[config.mk]
export PLATFORM = asap7
export DESIGN_NAME = crc9_128_enc
export DESIGN_NICKNAME = d
export VERILOG_FILES = /design/src/rtl/crc9_pkg.sv /design/src/rtl/crc9_nbit_step.sv /design/src/rtl/crc9_128_enc.sv
export SDC_FILE = /design/constraint.sdc
export NUM_CORES = 1
export LEC_CHECK = 0
export ABC_AREA = 1
export BUFFER_PORTS_ARGS = -buffer_cell BUFx2_ASAP7_75t_R
export CORE_MARGIN = 0.5
export CORE_UTILIZATION = 50
export CORNER = TC
export DETAILED_ROUTE_END_ITERATION = 6
export GPL_TIMING_DRIVEN = 0
export HOLD_SLACK_MARGIN = 15.0
export PLACE_DENSITY = 0.7
export SLEW_MARGIN = 0
export SYNTH_ARGS = -nofsm -noshare
export SYNTH_HDL_FRONTEND = slang
export SYNTH_SLANG_ARGS = --single-unit
[constraint.sdc]
# times in ps, capacitances in fF
create_clock -name clk -period 570 [get_ports clk]
set_input_delay 57 -clock clk [delete_from_list [all_inputs] [get_ports clk]]
set_output_delay 57 -clock clk [all_outputs]
set_load 3 [all_outputs]
[src/rtl/crc9_pkg.sv]
// Shared constants, state type and bit-serial CRC-9 fold used by the
// crc9_128 encoder/decoder pair.
package crc9_pkg;

  localparam int DATA_W  = 128;
  localparam int CRC_W   = 9;
  localparam int CODE_W  = DATA_W + CRC_W;
  localparam int MAX_BPC = 32;

  // Coefficients x^8..x^0; the x^9 term is implicit.
  localparam logic [CRC_W-1:0] POLY_DEFAULT = 9'h119;

  typedef enum logic [1:0] {
    ST_IDLE,
    ST_CALC,
    ST_DONE
  } enc_state_e;

  // Folds the low n bits of 'bits' into crc, bits[n-1] first.
  function automatic logic [CRC_W-1:0] crc9_step(
    input logic [CRC_W-1:0]   crc,
    input logic [MAX_BPC-1:0] bits,
    input int                 n,
    input logic [CRC_W-1:0]   poly = POLY_DEFAULT
  );
    logic [CRC_W-1:0] c;
    logic             fb;
    c = crc;
    for (int i = MAX_BPC - 1; i >= 0; i--) begin
      if (i < n) begin
        fb = bits[i] ^ c[CRC_W-1];
        c  = {c[CRC_W-2:0], 1'b0} ^ (fb ? poly : '0);
      end
    end
    return c;
  endfunction

endpackage

[src/rtl/crc9_nbit_step.sv]
// Combinational BPC-bit CRC-9 fold: chunk[BPC-1] is the first bit shifted in.
module crc9_nbit_step
  import crc9_pkg::*;
#(
  parameter logic [CRC_W-1:0] POLY = POLY_DEFAULT,
  parameter int               BPC  = 8
) (
  input  logic [CRC_W-1:0] crc_in,
  input  logic [BPC-1:0]   chunk,
  output logic [CRC_W-1:0] crc_out
);

  logic [MAX_BPC-1:0] bits;

  always_comb begin
    bits             = '0;
    bits[BPC-1:0]    = chunk;
    crc_out          = crc9_step(crc_in, bits, BPC, POLY);
  end

endmodule

[src/rtl/crc9_128_enc.sv]
// Multi-cycle CRC-9 encoder: accepts a 128-bit word, folds BPC bits per cycle
// and presents the 137-bit systematic codeword {data, crc}.
module crc9_128_enc
  import crc9_pkg::*;
#(
  parameter logic [CRC_W-1:0] POLY = POLY_DEFAULT,
  parameter int               BPC  = 8
) (
  input  logic                clk,
  input  logic                reset_n,
  input  logic                enable,
  input  logic                i_valid,
  output logic                o_ready,
  input  logic [0:DATA_W-1]   i_data,
  output logic [0:CODE_W-1]   o_code,
  output logic                o_valid,
  input  logic                i_ready
);

  localparam int NCH   = DATA_W / BPC;
  localparam int CNT_W = (NCH > 1) ? $clog2(NCH) : 1;

  enc_state_e         state_q, state_d;
  logic [CNT_W-1:0]   cnt_q,   cnt_d;
  logic [0:DATA_W-1]  data_q,  data_d;
  logic [CRC_W-1:0]   crc_q,   crc_d;
  logic [0:CODE_W-1]  code_q,  code_d;
  logic               valid_q, valid_d;

  logic [0:DATA_W-1]  data_sh;
  logic [BPC-1:0]     chunk;
  logic [CRC_W-1:0]   crc_next;

  // Left shift moves chunk cnt to indices [0:BPC-1]; index 0 is the MSB.
  assign data_sh = data_q << (int'(cnt_q) * BPC);
  assign chunk   = data_sh[0:BPC-1];

  crc9_nbit_step #(
    .POLY (POLY),
    .BPC  (BPC)
  ) u_step (
    .crc_in  (crc_q),
    .chunk   (chunk),
    .crc_out (crc_next)
  );

  always_comb begin
    // NOTE: every signal gets a default first so no path leaves it unassigned (no latches).
    state_d = state_q;
    cnt_d   = cnt_q;
    data_d  = data_q;
    crc_d   = crc_q;
    code_d  = code_q;
    valid_d = valid_q;
    if (enable) begin
      unique case (state_q)
        ST_IDLE: begin
          if (i_valid) begin
            data_d  = i_data;
            crc_d   = '0;
            cnt_d   = '0;
            state_d = ST_CALC;
          end
        end
        ST_CALC: begin
          crc_d = crc_next;
          if (cnt_q == CNT_W'(NCH - 1)) begin
            code_d  = {data_q, crc_next};
            valid_d = 1'b1;
            state_d = ST_DONE;
          end else begin
            cnt_d = cnt_q + CNT_W'(1);
          end
        end
        ST_DONE: begin
          if (i_ready) begin
            valid_d = 1'b0;
            state_d = ST_IDLE;
          end
        end
        default: state_d = ST_IDLE;
      endcase
    end
  end

  // NOTE: the data and code registers are reset too, so a reset leaves no stale word visible.
  always_ff @(posedge clk or negedge reset_n) begin
    if (!reset_n) begin
      state_q <= ST_IDLE;
      cnt_q   <= '0;
      data_q  <= '0;
      crc_q   <= '0;
      code_q  <= '0;
      valid_q <= 1'b0;
    end else begin
      // NOTE: non-blocking so every flop samples the pre-edge value of the others.
      state_q <= state_d;
      cnt_q   <= cnt_d;
      data_q  <= data_d;
      crc_q   <= crc_d;
      code_q  <= code_d;
      valid_q <= valid_d;
    end
  end

  assign o_ready = (state_q == ST_IDLE);
  assign o_valid = valid_q;
  assign o_code  = code_q;

endmodule

==> qor_table.md, run 1 <==
| Group | Item | Value |
|---|---|---|
| grt | Pin count of the biggest net entering global routing | 91 |
| yosys | Dominant combinational cell family by area after synthesis | compound AO/OA/AOI/OAI gates |
| setup path | Required time worst endpoint | 647 ps |
| setup path | Crit path capture type | flop |
| setup path | Crit-path max FO | 10 |
| layout | Layout overhead on the synthesized area | 35.9% |
| drt | Count of TritonRoute iterations in the first routing pass | 4 |
| floorplan | Die height | 21.5 microns |
| yosys | Proportion of netlist area held by the largest area contributor | 50.7% |
| sta | Final max-slew violation count | 0 |
| clocking | TritonCTS buffer count | 34 |
| grt | Total overflow reported by the global router | 0 |
| layout | Final net count | 2,606 |
| yosys | Fraction of registers with async set/reset | 100% |
| sta | Shortest period the worst path allows | 469 ps |
| place | HPWL Detailed | 4130 microns |
| yosys | Synthesized-area fraction occupied by adder cells | 0% |
| clocking | Number of sinks handled by clock tree synthesis | 281 |
| pwr | Largest voltage drop on the vdd net | 0.00464 V |
| floorplan | Row cnt | 75 |
| yosys | Area fraction in compound gates after synthesis | 22.1% |
| sta | Headroom to the max-slew limit | 22.6% |
| setup path | Worst setup path startpoint | cnt_q[0] |
| place | RD Place Congestion | 0.602 |
| min path | Startpoint of the lowest-slack hold path | enable |
| yosys | Ys flop type | DFFASRHQNx1_ASAP7_75t_R |
| place | Placed cell areas | 248 sq um |
| grt | Global-route usage over all layers | 15.1% |
| drt | M3 wire length | 2910 microns |
| floorplan | Std-Cell Core Area | 414 sq um |
| yosys | Synthesis-stage register bit count | 281 |
| clocking | Clk pin slew, worst setup/hold paths | 16 ps |
| drt | Number of DRC markers in iteration 0 | 346 |
| sta | Achievable frequency | 2130 MHz |
| drt | Total number of vias | 17,441 |
| drt | Vias per cell | 6.59 |
| place | Minimum setup slack after placement | 111 ps |
| drt | Post-detailed-routing wire length | 5720 microns |
| pwr | Total power divided by cell area | 7980 nW/um^2 |
| place | Number of buffers added on ports | 271 |
| setup path | Startpoint class of the critical path | flop |
| floorplan | Die Outline Area | 463 sq um |
| status | Run status | finished, final reports clean |
| drt | Routed length on M4 | 674 microns |
| yosys | Fraction of the mapped netlist area in simple logic gates | 17.8% |
| sta | Final Setup Violations | 0 |
| sta | RSZ-0062 raised after global routing | false |
| yosys | Leading cell types by total area after synthesis | DFFASRHQNx1_ASAP7_75t_R (51%), AO21x1_ASAP7_75t_R (13%), NOR2x1_ASAP7_75t_R (12%), AOI21x1_ASAP7_75t_R (4.3%), INVx1_ASAP7_75t_R (4.2%) |
| sta | Final Hold Viols | 0 |
| pwr | Leakage power total | 0.210 uW |
| drt | Average wire length per cell after detail routing | 2.16 microns |
| drt | M2 routed wirelength after detailed routing | 1960 microns |
| yosys | Per-instance average area after synthesis | 0.141 sq um |
| layout | ANT cells | 0 |
| drt | Post-detailed-route DRC marker count | 0 |
| flow run | Number of violations of the max-capacitance limit | 0 |
| drt | Routed Antenna Nets | 0 |
| clocking | TritonCTS clock tree | built |
| grt | First-pass GRT wire length | 8690 microns |
| sta | Measured slew at the worst slew-check pin | 248 ps |
| yosys | Most frequent cell after synthesis | AO21x1_ASAP7_75t_R |
| yosys | Number of distinct library cell variants in the gate-level netlist after synthesis | 34 |
| grt | Vias in the first global route | 16,315 |
| clocking | Later-pin clock latency in the skew report | 98 ps |
| floorplan | Die span in x | 21.5 microns |
| setup path | Data arrival time of the critical path | 546 ps |
| layout | Finished layout cell area | 286 sq um |
| yosys | Gate count after technology mapping | 1,489 |
| setup path | Reg-to-reg critical path startpoint | cnt_q[0] |
| floorplan | Starting density of the core | 50.7% |
| yosys | Register area share after synthesis | 50.7% |
| yosys | Number of warning messages in the yosys log | 1 |
| sta | Post-route clock skew | 6.24 ps |
| layout | Fraction of layout cells with a size suffix above 1 | 35.3% |
| setup path | Category of the critical setup timing path | reg -> reg |
| clocking | CTS Buffer Depth | 3 |
| sta | Final worst slack | 101 ps |
| yosys | XOR/XNOR Fraction of Synth Area | 1.15% |
| floorplan | Top Ports | 272 |
| clocking | CTS Root Buffer Type | BUFx4_ASAP7_75t_R |
| yosys | Biggest area consumer among synthesized cells | DFFASRHQNx1_ASAP7_75t_R |
| clocking | H-tree depth reported by CTS | 2 |
| clocking | Post-CTS sizing | 0 |
| sta | Final Cycle Share | 82.2% |
| min path | HP Class | in -> reg |
| yosys | Synth cell count leaders | AO21x1_ASAP7_75t_R (312), NOR2x1_ASAP7_75t_R (282), DFFASRHQNx1_ASAP7_75t_R (281), INVx1_ASAP7_75t_R (200), AOI21x1_ASAP7_75t_R (78) |
| yosys | Post-Synthesis Cell Area | 210 sq um |
==> worst max-delay path, stage by stage (launching register included) <==
cell and delay (ps):
DFFASRHQNx1_ASAP7_75t_R 67, BUFx12f_ASAP7_75t_R 28, INVx8_ASAP7_75t_R 10, BUFx12f_ASAP7_75t_R 20, NOR2x2_ASAP7_75t_R 18, NOR2x1_ASAP7_75t_R 15
NAND2x1_ASAP7_75t_R 14, AOI21x1_ASAP7_75t_R 18, NAND2x2_ASAP7_75t_R 14, AOI21x1_ASAP7_75t_R 14, NOR2x1_ASAP7_75t_R 31, NAND2x1_ASAP7_75t_R 32
AOI21x1_ASAP7_75t_R 25, OAI21x1_ASAP7_75t_R 27, AOI21x1_ASAP7_75t_R 27, OAI21x1_ASAP7_75t_R 28, AO21x1_ASAP7_75t_R 25, OA21x2_ASAP7_75t_R 22
==> power by group <==
group          internal, uW  total (uW)  leakage (uW)  switching [uW]
registers               546         652        0.0439             105
clock network           293         499        0.0119             206
logic                   499        1130         0.154             629
total                  1340        2280         0.210             940
==> per-layer routing <==
layer | part of all wire, % | up-vias | GRT usage [%]
M4 | 12 | 215 | 3.72
M2 | 34 | 9466 | 34.8
M5 | 3.0 | 0 | 3.20
M6 | 0 | 0 | 0
M3 | 51 | 1346 | 32.3
M7 | 0 | - | 0
M1 | - | 6414 | -
==> layout make-up <==
type / count / area [sq um]
sequential: 281 / 107
clock buffer: 59 / 8.95
multi-input combinational: 912 / 86.4
tie: 281 / 12.3
tap: 150 / 4.37
inverter: 205 / 9.16
fill: 2262 / 129
timing repair buffer: 668 / 49.9
buffer: 90 / 8.14
==> repair_timing <==
item,4_1_cts,5_1_grt
endpoints found under the hold margin,199,0
hold buffers,394,0
setup buffers,0,0
==> cells by family after synthesis <==
kind of cell | Yosys count
AO/OA/AOI/OAI | 474
AND/OR/NAND/NOR | 423
buffers and inverters | 295
flip-flops | 281
XOR/XNOR | 15
other | 1
==> registers in the layout (all words and copies together) (netlist names) <==
name and flops:
crc_q 9, data_q 128, o_code 137, cnt_q 4
o_valid 1, state_q 2
==> path summary, 6_finish.rpt <==
path / end / slack, ps / cells after the start
hold reg to reg: o_valid / 58 / 1
hold / removal: o_valid / 26 / 4
min in group asynchronous: data_q[42] / 28 / 5
max in group asynchronous: o_code[50] / 433 / 5
setup reg to reg: o_code[136] / 101 / 17
setup / recovery: o_code[136] / 101 / 17
==> layout by cell type (no fill, tap or decap), types with 40 or more instances in the layout <==
cell and count:
AO21x1_ASAP7_75t_R 312, AOI21x1_ASAP7_75t_R 78, INVx1_ASAP7_75t_R 200, BUFx8_ASAP7_75t_R 40, BUFx2_ASAP7_75t_R 743, TIEHIx1_ASAP7_75t_R 281
NAND2x1_ASAP7_75t_R 69, OAI21x1_ASAP7_75t_R 52, DFFASRHQNx1_ASAP7_75t_R 281, NOR2x1_ASAP7_75t_R 282
==> metrics by stage <==
stage / utilization, % / setup TNS, ps / hold slack, ps / total power [uW] / instances
final: 68.9 / 0 / 26.3 / 2280 / 2646
after global routing: 68.9 / 0 / 18.4 / 2350 / 2646
after CTS: 68.9 / 0 / 20.8 / 2270 / 2646
after detailed placement: 59.9 / 0 / 58.3 / 1680 / 2193
after global placement: 59.5 / -150 / 57.9 / 1660 / 2190
after floorplan: - / 0 / 35.8 / 1500 / 1769
(Power assumes the default switching activity.)
==> run 2: changes to the inputs <==
==> constraint.sdc (replaced) <==
# times in ps, capacitances in fF
create_clock -name clk -period 470 [get_ports clk]
set_input_delay 47 -clock clk [delete_from_list [all_inputs] [get_ports clk]]
set_output_delay 47 -clock clk [all_outputs]
set_load 3 [all_outputs]
==> qor_table.md, run 2 (synthesized netlist as in run 1, its figures left out) <==
| Group | Item | Value |
|---|---|---|
| status | Run status | finished, final reports clean |
| floorplan | Std-Cell Core Area | 414 sq um |
| sta | RSZ-0062 raised after global routing | true |
| min path | HP Class | in -> reg |
| setup path | Crit-path max FO | 10 |
| sta | Post-route clock skew | 6.24 ps |
| flow run | Number of violations of the max-capacitance limit | 0 |
| sta | Final max-slew violation count | 0 |
| drt | Post-detailed-routing wire length | 5910 microns |
| sta | Final Setup Violations | 0 |
| pwr | Leakage power total | 0.216 uW |
| clocking | CTS Buffer Depth | 3 |
| pwr | Total power divided by cell area | 9740 nW/um^2 |
| sta | Achievable frequency | 2160 MHz |
| sta | Final Hold Viols | 0 |
| setup path | Category of the critical setup timing path | reg -> reg |
| layout | Final net count | 2,671 |
| drt | Average wire length per cell after detail routing | 2.18 microns |
| drt | Post-detailed-route DRC marker count | 0 |
| drt | Total number of vias | 17,882 |
| grt | First-pass GRT wire length | 8700 microns |
| setup path | Required time worst endpoint | 543 ps |
| place | HPWL Detailed | 4130 microns |
| drt | Vias per cell | 6.60 |
| clocking | Number of sinks handled by clock tree synthesis | 281 |
| place | Number of buffers added on ports | 271 |
| layout | Finished layout cell area | 291 sq um |
| layout | Leading cell type in the layout, fill and taps excluded | BUFx2_ASAP7_75t_R |
| setup path | Crit path capture type | flop |
| clocking | H-tree depth reported by CTS | 2 |
| clocking | Clk pin slew, worst setup/hold paths | 16 ps |
| sta | Final Cycle Share | 98.6% |
| sta | Measured slew at the worst slew-check pin | 243 ps |
| setup path | Crit path top cell by count | AOI21x1_ASAP7_75t_R |
| pwr | Largest voltage drop on the vdd net | 0.00595 V |
| setup path | Startpoint class of the critical path | flop |
| setup path | Cell type of the slowest stage on the worst timing path | DFFASRHQNx1_ASAP7_75t_R |
| layout | Fraction of layout cells with a size suffix above 1 | 37.1% |
| setup path | Data arrival time of the critical path | 536 ps |
| grt | Total overflow reported by the global router | 0 |
| setup path | Combined buffer and inverter count along the critical path | 4 |
| setup path | Critical path cell sequence | BUFx6f > INVx4 > BUFx4f > OA21x2 > NAND2x1 > AOI21x1 > OAI21x1 > AOI21x1 > NOR2x2 > NOR2x1 > INVx1 > AOI21x1 > NOR2x1 > AOI21x1 > NOR2x2 > XOR2x1 > OAI22x1 |
| clocking | TritonCTS buffer count | 34 |
| layout | Final standard cell utilization of the core | 70.3% |
| floorplan | Die Outline Area | 463 sq um |
| place | Placed cell areas | 248 sq um |
| clocking | CTS Root Buffer Type | BUFx4_ASAP7_75t_R |
| place | RD Place Congestion | 0.602 |
| layout | Layout overhead on the synthesized area | 38.5% |
| floorplan | Top Ports | 272 |
| sta | Setup TNS | 0 ps |
| sta | Shortest period the worst path allows | 464 ps |
| clocking | Later-pin clock latency in the skew report | 99 ps |
| sta | Headroom to the max-slew limit | 24.2% |
| clocking | TritonCTS clock tree | built |
| setup path | Max stage delay on crit path | 60 ps |
| floorplan | Row cnt | 75 |
| grt | Vias in the first global route | 16,326 |
| layout | Most used cells in the layout excluding fill and tap cells | BUFx2_ASAP7_75t_R (795), AO21x1_ASAP7_75t_R (312), DFFASRHQNx1_ASAP7_75t_R (281), TIEHIx1_ASAP7_75t_R (281), NOR2x1_ASAP7_75t_R (280) |
| floorplan | Die span in x | 21.5 microns |
| layout | ANT cells | 0 |
| setup path | Worst reg2reg setup slack | 6 ps |
| pwr | Total chip power | 2830 uW |
| layout | Fill cell instance count of the final layout | 2,205 |
| layout | Flip-flop count of the largest register after layout | 137 |
| drt | Number of DRC markers in iteration 0 | 384 |
| grt | Pin count of the biggest net entering global routing | 91 |
| setup path | Worst path top cell family by delay | compound AO/OA/AOI/OAI gates |
| drt | Count of TritonRoute iterations in the first routing pass | 4 |
| grt | Global-route usage over all layers | 15.1% |
| floorplan | Starting density of the core | 50.7% |
| drt | Routed Antenna Nets | 0 |
| floorplan | Die height | 21.5 microns |
-- run 2: cell count changes in the layout (fill, tap and decap cells not counted) --
cell	before	now
NOR2x1_ASAP7_75t_R	282	280
BUFx6f_ASAP7_75t_R	3	4
NAND2x1_ASAP7_75t_R	69	67
BUFx12_ASAP7_75t_R	0	1
BUFx4f_ASAP7_75t_R	5	6
NAND2x2_ASAP7_75t_R	1	3
BUFx2_ASAP7_75t_R	743	795
NOR2x2_ASAP7_75t_R	5	7
BUFx3_ASAP7_75t_R	7	17
-- run 2: metrics by stage --
stage                     std cells  hold slack (ps)  setup slack (ps)
after floorplan                1769             25.8              51.2
after global placement         2190             57.9             -95.5
after detailed placement       2193             58.3              10.7
after CTS                      2649             15.1              5.30
after global routing           2711             14.0             -7.14
final                          2711             20.5              6.50
-- run 2: where the power goes --
| part | leakage [uW] | switching [uW] | internal, uW | total (uW) |
|---|---|---|---|---|
| logic | 0.160 | 784 | 653 | 1440 |
| clock network | 0.0119 | 252 | 356 | 608 |
| registers | 0.0439 | 127 | 663 | 790 |
| total | 0.216 | 1160 | 1670 | 2830 |
-- run 2: area by class of cell --
class	count	area [sq um]	share of cell area (%)
Timing Repair Buffer	733	55.0	18.9
Tie cell	281	12.3	4.22
Tap cell	150	4.37	1.50
Multi-Input combinational cell	912	86.7	29.8
Inverter	205	9.16	3.14
Clock buffer	59	8.95	3.07
Buffer	90	8.16	2.80
Sequential cell	281	107	36.6
-- run 2: path summary, 6_finish.rpt --
check | to | depth (start not counted) | startpoint
max | crc_q[1] | 17 | cnt_q[1]
min | data_q[30] | 5 | i_data[30]
max reg2reg | crc_q[1] | 17 | cnt_q[1]
min reg2reg | o_valid | 1 | o_valid
max in group asynchronous | data_q[103] | 7 | reset_n
min in group asynchronous | data_q[42] | 6 | reset_n
-- run 2: tightest hold or removal path, delay by kind of cell --
kind / cells / cell delay, ps
AOI/OAI and AO/OA: 1 / 19
buffers and inverters: 4 / 67
-- run 2: routing by layer --
metal	wire length (microns)	vias to the layer above	track usage (%)
M5	181	0	3.23
M4	708	227	3.74
M2	1990	9719	34.9
M3	3030	1392	32.3
M6	0	0	0
M1	-	6544	-
M7	0	-	0
-- run 2: what timing repair did --
action | CTS | global route
endpoints found under the hold margin | 222 | 52
hold buffers | 397 | 49
gates resized for setup | 0 | 10
setup buffers | 0 | 12
setup endpoints to repair | 0 | 5
==> run 3: changes to the inputs <==
--- a/config.mk
+++ b/config.mk
@@ -17,4 +17,6 @@
 export SLEW_MARGIN = 0
 export SYNTH_ARGS = -nofsm -noshare
 export SYNTH_HDL_FRONTEND = slang
+export SYNTH_HIERARCHICAL = 1
+export SYNTH_MINIMUM_KEEP_SIZE = 0
 export SYNTH_SLANG_ARGS = --single-unit
==> qor_table.md, run 3 <==
| Group | Item | Value |
|---|---|---|
| status | Run status | complete, but fails checks |
| status | Failing checks | negative setup slack |
| yosys | Number of distinct library cell variants in the gate-level netlist after synthesis | 29 |
| setup path | Required time worst endpoint | 533 ps |
| grt | Global-route usage over all layers | 13.5% |
| sta | Final max-slew violation count | 0 |
| setup path | Startpoint class of the critical path | flop |
| grt | Total overflow reported by the global router | 0 |
| yosys | Per-instance average area after synthesis | 0.146 sq um |
| place | Placed cell areas | 270 sq um |
| yosys | Most frequent cell after synthesis | INVx1_ASAP7_75t_R |
| yosys | Synthesis-stage register bit count | 281 |
| yosys | Ys flop type | DFFASRHQNx1_ASAP7_75t_R |
| pwr | Total power divided by cell area | 17,300 nW/um^2 |
| min path | Startpoint of the lowest-slack hold path | i_ready |
| yosys | Biggest area consumer among synthesized cells | DFFASRHQNx1_ASAP7_75t_R |
| yosys | Synth cell count leaders | INVx1_ASAP7_75t_R (293), DFFASRHQNx1_ASAP7_75t_R (281), NOR2x1_ASAP7_75t_R (265), OAI21x1_ASAP7_75t_R (239), NAND3x1_ASAP7_75t_R (140) |
| grt | First-pass GRT wire length | 8710 microns |
| pwr | Largest voltage drop on the vdd net | 0.00925 V |
| sta | Headroom to the max-slew limit | 31.1% |
| floorplan | Std-Cell Core Area | 456 sq um |
| setup path | Crit path top cell by count | OAI21x1_ASAP7_75t_R |
| flow run | Number of violations of the max-capacitance limit | 0 |
| place | RD Place Congestion | 0.585 |
| sta | Post-route worst hold slack | 16.8 ps |
| layout | Most used cells in the layout excluding fill and tap cells | BUFx2_ASAP7_75t_R (693), INVx1_ASAP7_75t_R (291), DFFASRHQNx1_ASAP7_75t_R (281), TIEHIx1_ASAP7_75t_R (281), NOR2x1_ASAP7_75t_R (255) |
| layout | ANT cells | 0 |
| yosys | Register area share after synthesis | 46.3% |
| setup path | Crit-path max FO | 6 |
| setup path | Critical path cell sequence | BUFx6f > BUFx12f > BUFx12f > NOR2x2 > OAI21x1 > AOI21x1 > OAI21x1 > NAND2x1 > XOR2x2 > BUFx3 > XOR2x2 > NOR2x1 > OAI21x1 > AOI21x1 > OAI21x1 > AOI21x1 > NOR3x1 > OAI21x1 > NAND2x1 > AO22x1 |
| floorplan | Die Outline Area | 504 sq um |
| layout | Finished layout cell area | 310 sq um |
| setup path | Crit path capture type | flop |
| layout | Layout overhead on the synthesized area | 35.0% |
| grt | Vias in the first global route | 16,594 |
| pwr | Leakage power total | 0.226 uW |
| clocking | Number of sinks handled by clock tree synthesis | 281 |
| drt | Average wire length per cell after detail routing | 2.07 microns |
| floorplan | Starting density of the core | 50.4% |
| setup path | Combined buffer and inverter count along the critical path | 4 |
| setup path | Worst reg2reg setup slack | -55 ps |
| drt | Total number of vias | 17,560 |
| sta | Measured slew at the worst slew-check pin | 220 ps |
| sta | Achievable frequency | 1900 MHz |
| sta | Final Cycle Share | 112% |
| grt | Pin count of the biggest net entering global routing | 95 |
| floorplan | Top Ports | 272 |
| clocking | Clk pin slew, worst setup/hold paths | 17 ps |
| yosys | Post-Synthesis Cell Area | 230 sq um |
| setup path | Worst path top cell family by delay | compound AO/OA/AOI/OAI gates |
| floorplan | Die height | 22.4 microns |
| layout | Final net count | 2,706 |
| place | HPWL Detailed | 4230 microns |
| pwr | Total chip power | 5370 uW |
| clocking | CTS Root Buffer Type | BUFx8_ASAP7_75t_R |
| drt | Count of TritonRoute iterations in the first routing pass | 4 |
| yosys | Number of warning messages in the yosys log | 33 |
| place | Number of buffers added on ports | 270 |
| sta | Final Setup Violations | 10 |
| sta | Setup TNS | -372 ps |
| min path | Min-Delay Path Depth | 5 |
| min path | HP Class | in -> reg |
| yosys | Leading cell types by total area after synthesis | DFFASRHQNx1_ASAP7_75t_R (46%), OAI21x1_ASAP7_75t_R (12%), NOR2x1_ASAP7_75t_R (10%), NAND3x1_ASAP7_75t_R (9.8%), INVx1_ASAP7_75t_R (5.6%) |
| clocking | TritonCTS buffer count | 17 |
| drt | Routed Antenna Nets | 0 |
| drt | Number of DRC markers in iteration 0 | 326 |
| layout | Flip-flop count of the largest register after layout | 137 |
| clocking | Later-pin clock latency in the skew report | 88 ps |
| setup path | Capturing point of the worst reg2reg path | crc_q[3] |
| yosys | Fraction of registers with async set/reset | 100% |
| sta | RSZ-0062 raised after global routing | true |
| clocking | CTS Buffer Depth | 3 |
| layout | Fill cell instance count of the final layout | 2,316 |
| setup path | Data arrival time of the critical path | 588 ps |
| layout | Leading cell type in the layout, fill and taps excluded | BUFx2_ASAP7_75t_R |
| layout | Finished Layout Cells | 2,740 |
| setup path | Category of the critical setup timing path | reg -> reg |
| sta | Final Hold Viols | 0 |
| sta | Post-route clock skew | 10.1 ps |
| setup path | Reg-to-reg critical path startpoint | cnt_q[0] |
| setup path | Number of cells traversed by the worst register-to-register path | 20 |
| floorplan | Die span in x | 22.4 microns |
| layout | Total area of multi-input combinational cells | 99.2 sq um |
| clocking | H-tree depth reported by CTS | 1 |
| drt | Post-detailed-route DRC marker count | 0 |
| drt | Vias per cell | 6.41 |
| sta | Final worst slack | -55.3 ps |
| yosys | Proportion of netlist area held by the largest area contributor | 46.3% |
| sta | Shortest period the worst path allows | 525 ps |
| setup path | Max stage delay on crit path | 60 ps |
| yosys | Gate count after technology mapping | 1,571 |
| min path | Endpoint of the worst hold path | state_q[1] |
| floorplan | Row cnt | 79 |
| place | Number of cells in the design after placement | 2,282 |
| layout | Register area | 107 sq um |
| layout | Fraction of layout cells with a size suffix above 1 | 34.1% |
| setup path | Cell type of the slowest stage on the worst timing path | DFFASRHQNx1_ASAP7_75t_R |
| drt | Post-detailed-routing wire length | 5660 microns |
| clocking | TritonCTS clock tree | built |
-- run 3: what timing repair did --
item,CTS,global route
pin swaps,26,23
hold endpoints to repair,205,5
setup buffers,33,12
resized for setup,26,6
setup endpoints to repair,10,10
hold buffers,380,5
-- run 3: worst max-delay path by stage --
| stage | startpoint | endpoint | slack [ps] | cells past startpoint |
|---|---|---|---|---|
| final | cnt_q[0] | crc_q[3] | -55 | 20 |
| after global routing | cnt_q[0] | o_code[128] | -71 | 20 |
| after CTS | cnt_q[0] | o_code[128] | -52 | 20 |
| after detailed placement | cnt_q[1] | o_code[133] | -75 | 19 |
| after global placement | reset_n | o_code[17] | -96 | 1 |
| after floorplan | cnt_q[0] | o_code[128] | -24 | 20 |
-- run 3: kinds of logic after synthesis --
logic type	after synthesis	synth area share [%]
buf+inv	402	10.7
simple gates	438	21.3
compound gates	428	20.1
xor+xnor	21	1.46
other cells	1	0.0190
flops	281	46.3
-- run 3: worst register-to-register path: stages, from the launching register on --
cell and delay, ps:
DFFASRHQNx1_ASAP7_75t_R 60, BUFx6f_ASAP7_75t_R 29, BUFx12f_ASAP7_75t_R 23, BUFx12f_ASAP7_75t_R 23, NOR2x2_ASAP7_75t_R 12, OAI21x1_ASAP7_75t_R 12, AOI21x1_ASAP7_75t_R 16, OAI21x1_ASAP7_75t_R 17
NAND2x1_ASAP7_75t_R 26, XOR2x2_ASAP7_75t_R 41, BUFx3_ASAP7_75t_R 26, XOR2x2_ASAP7_75t_R 33, NOR2x1_ASAP7_75t_R 14, OAI21x1_ASAP7_75t_R 17, AOI21x1_ASAP7_75t_R 15, OAI21x1_ASAP7_75t_R 27
AOI21x1_ASAP7_75t_R 25, NOR3x1_ASAP7_75t_R 28, OAI21x1_ASAP7_75t_R 15, NAND2x1_ASAP7_75t_R 20, AO22x1_ASAP7_75t_R 27
-- run 3: area by class of cell --
type / count / area share [%]
clock buffer: 24 / 1.96
sequential: 281 / 34.3
multi-input combinational: 887 / 32.0
tap: 158 / 1.48
buffer: 104 / 4.59
inverter: 298 / 4.29
timing repair buffer: 703 / 17.2
tie: 281 / 3.96
clock inverter: 4 / 0.197
-- run 3: report_power, final --
group / total, uW / leakage [uW] / switching [uW] / internal [uW]
Clock: 528 / 0.00991 / 253 / 276
Sequential: 1610 / 0.0531 / 362 / 1250
Combinational: 3240 / 0.163 / 1790 / 1450
-- run 3: layer usage --
| metal | GRT usage [%] | up-vias | wire [microns] |
|---|---|---|---|
| M3 | 29.5 | 1045 | 2950 |
| M2 | 31.7 | 9703 | 2050 |
| M1 | - | 6625 | - |
| M4 | 2.33 | 187 | 504 |
| M5 | 2.54 | 0 | 158 |
| M6 | 0 | 0 | 0 |
| M7 | 0 | - | 0 |
-- run 3: stage by stage --
stage               setup WS (ps)  util [%]
global route                -71.1      68.0
finish                      -55.3      68.0
floorplan                   -24.0         -
detailed placement          -74.9      59.1
CTS                         -52.3      67.6
global placement            -95.9      58.8
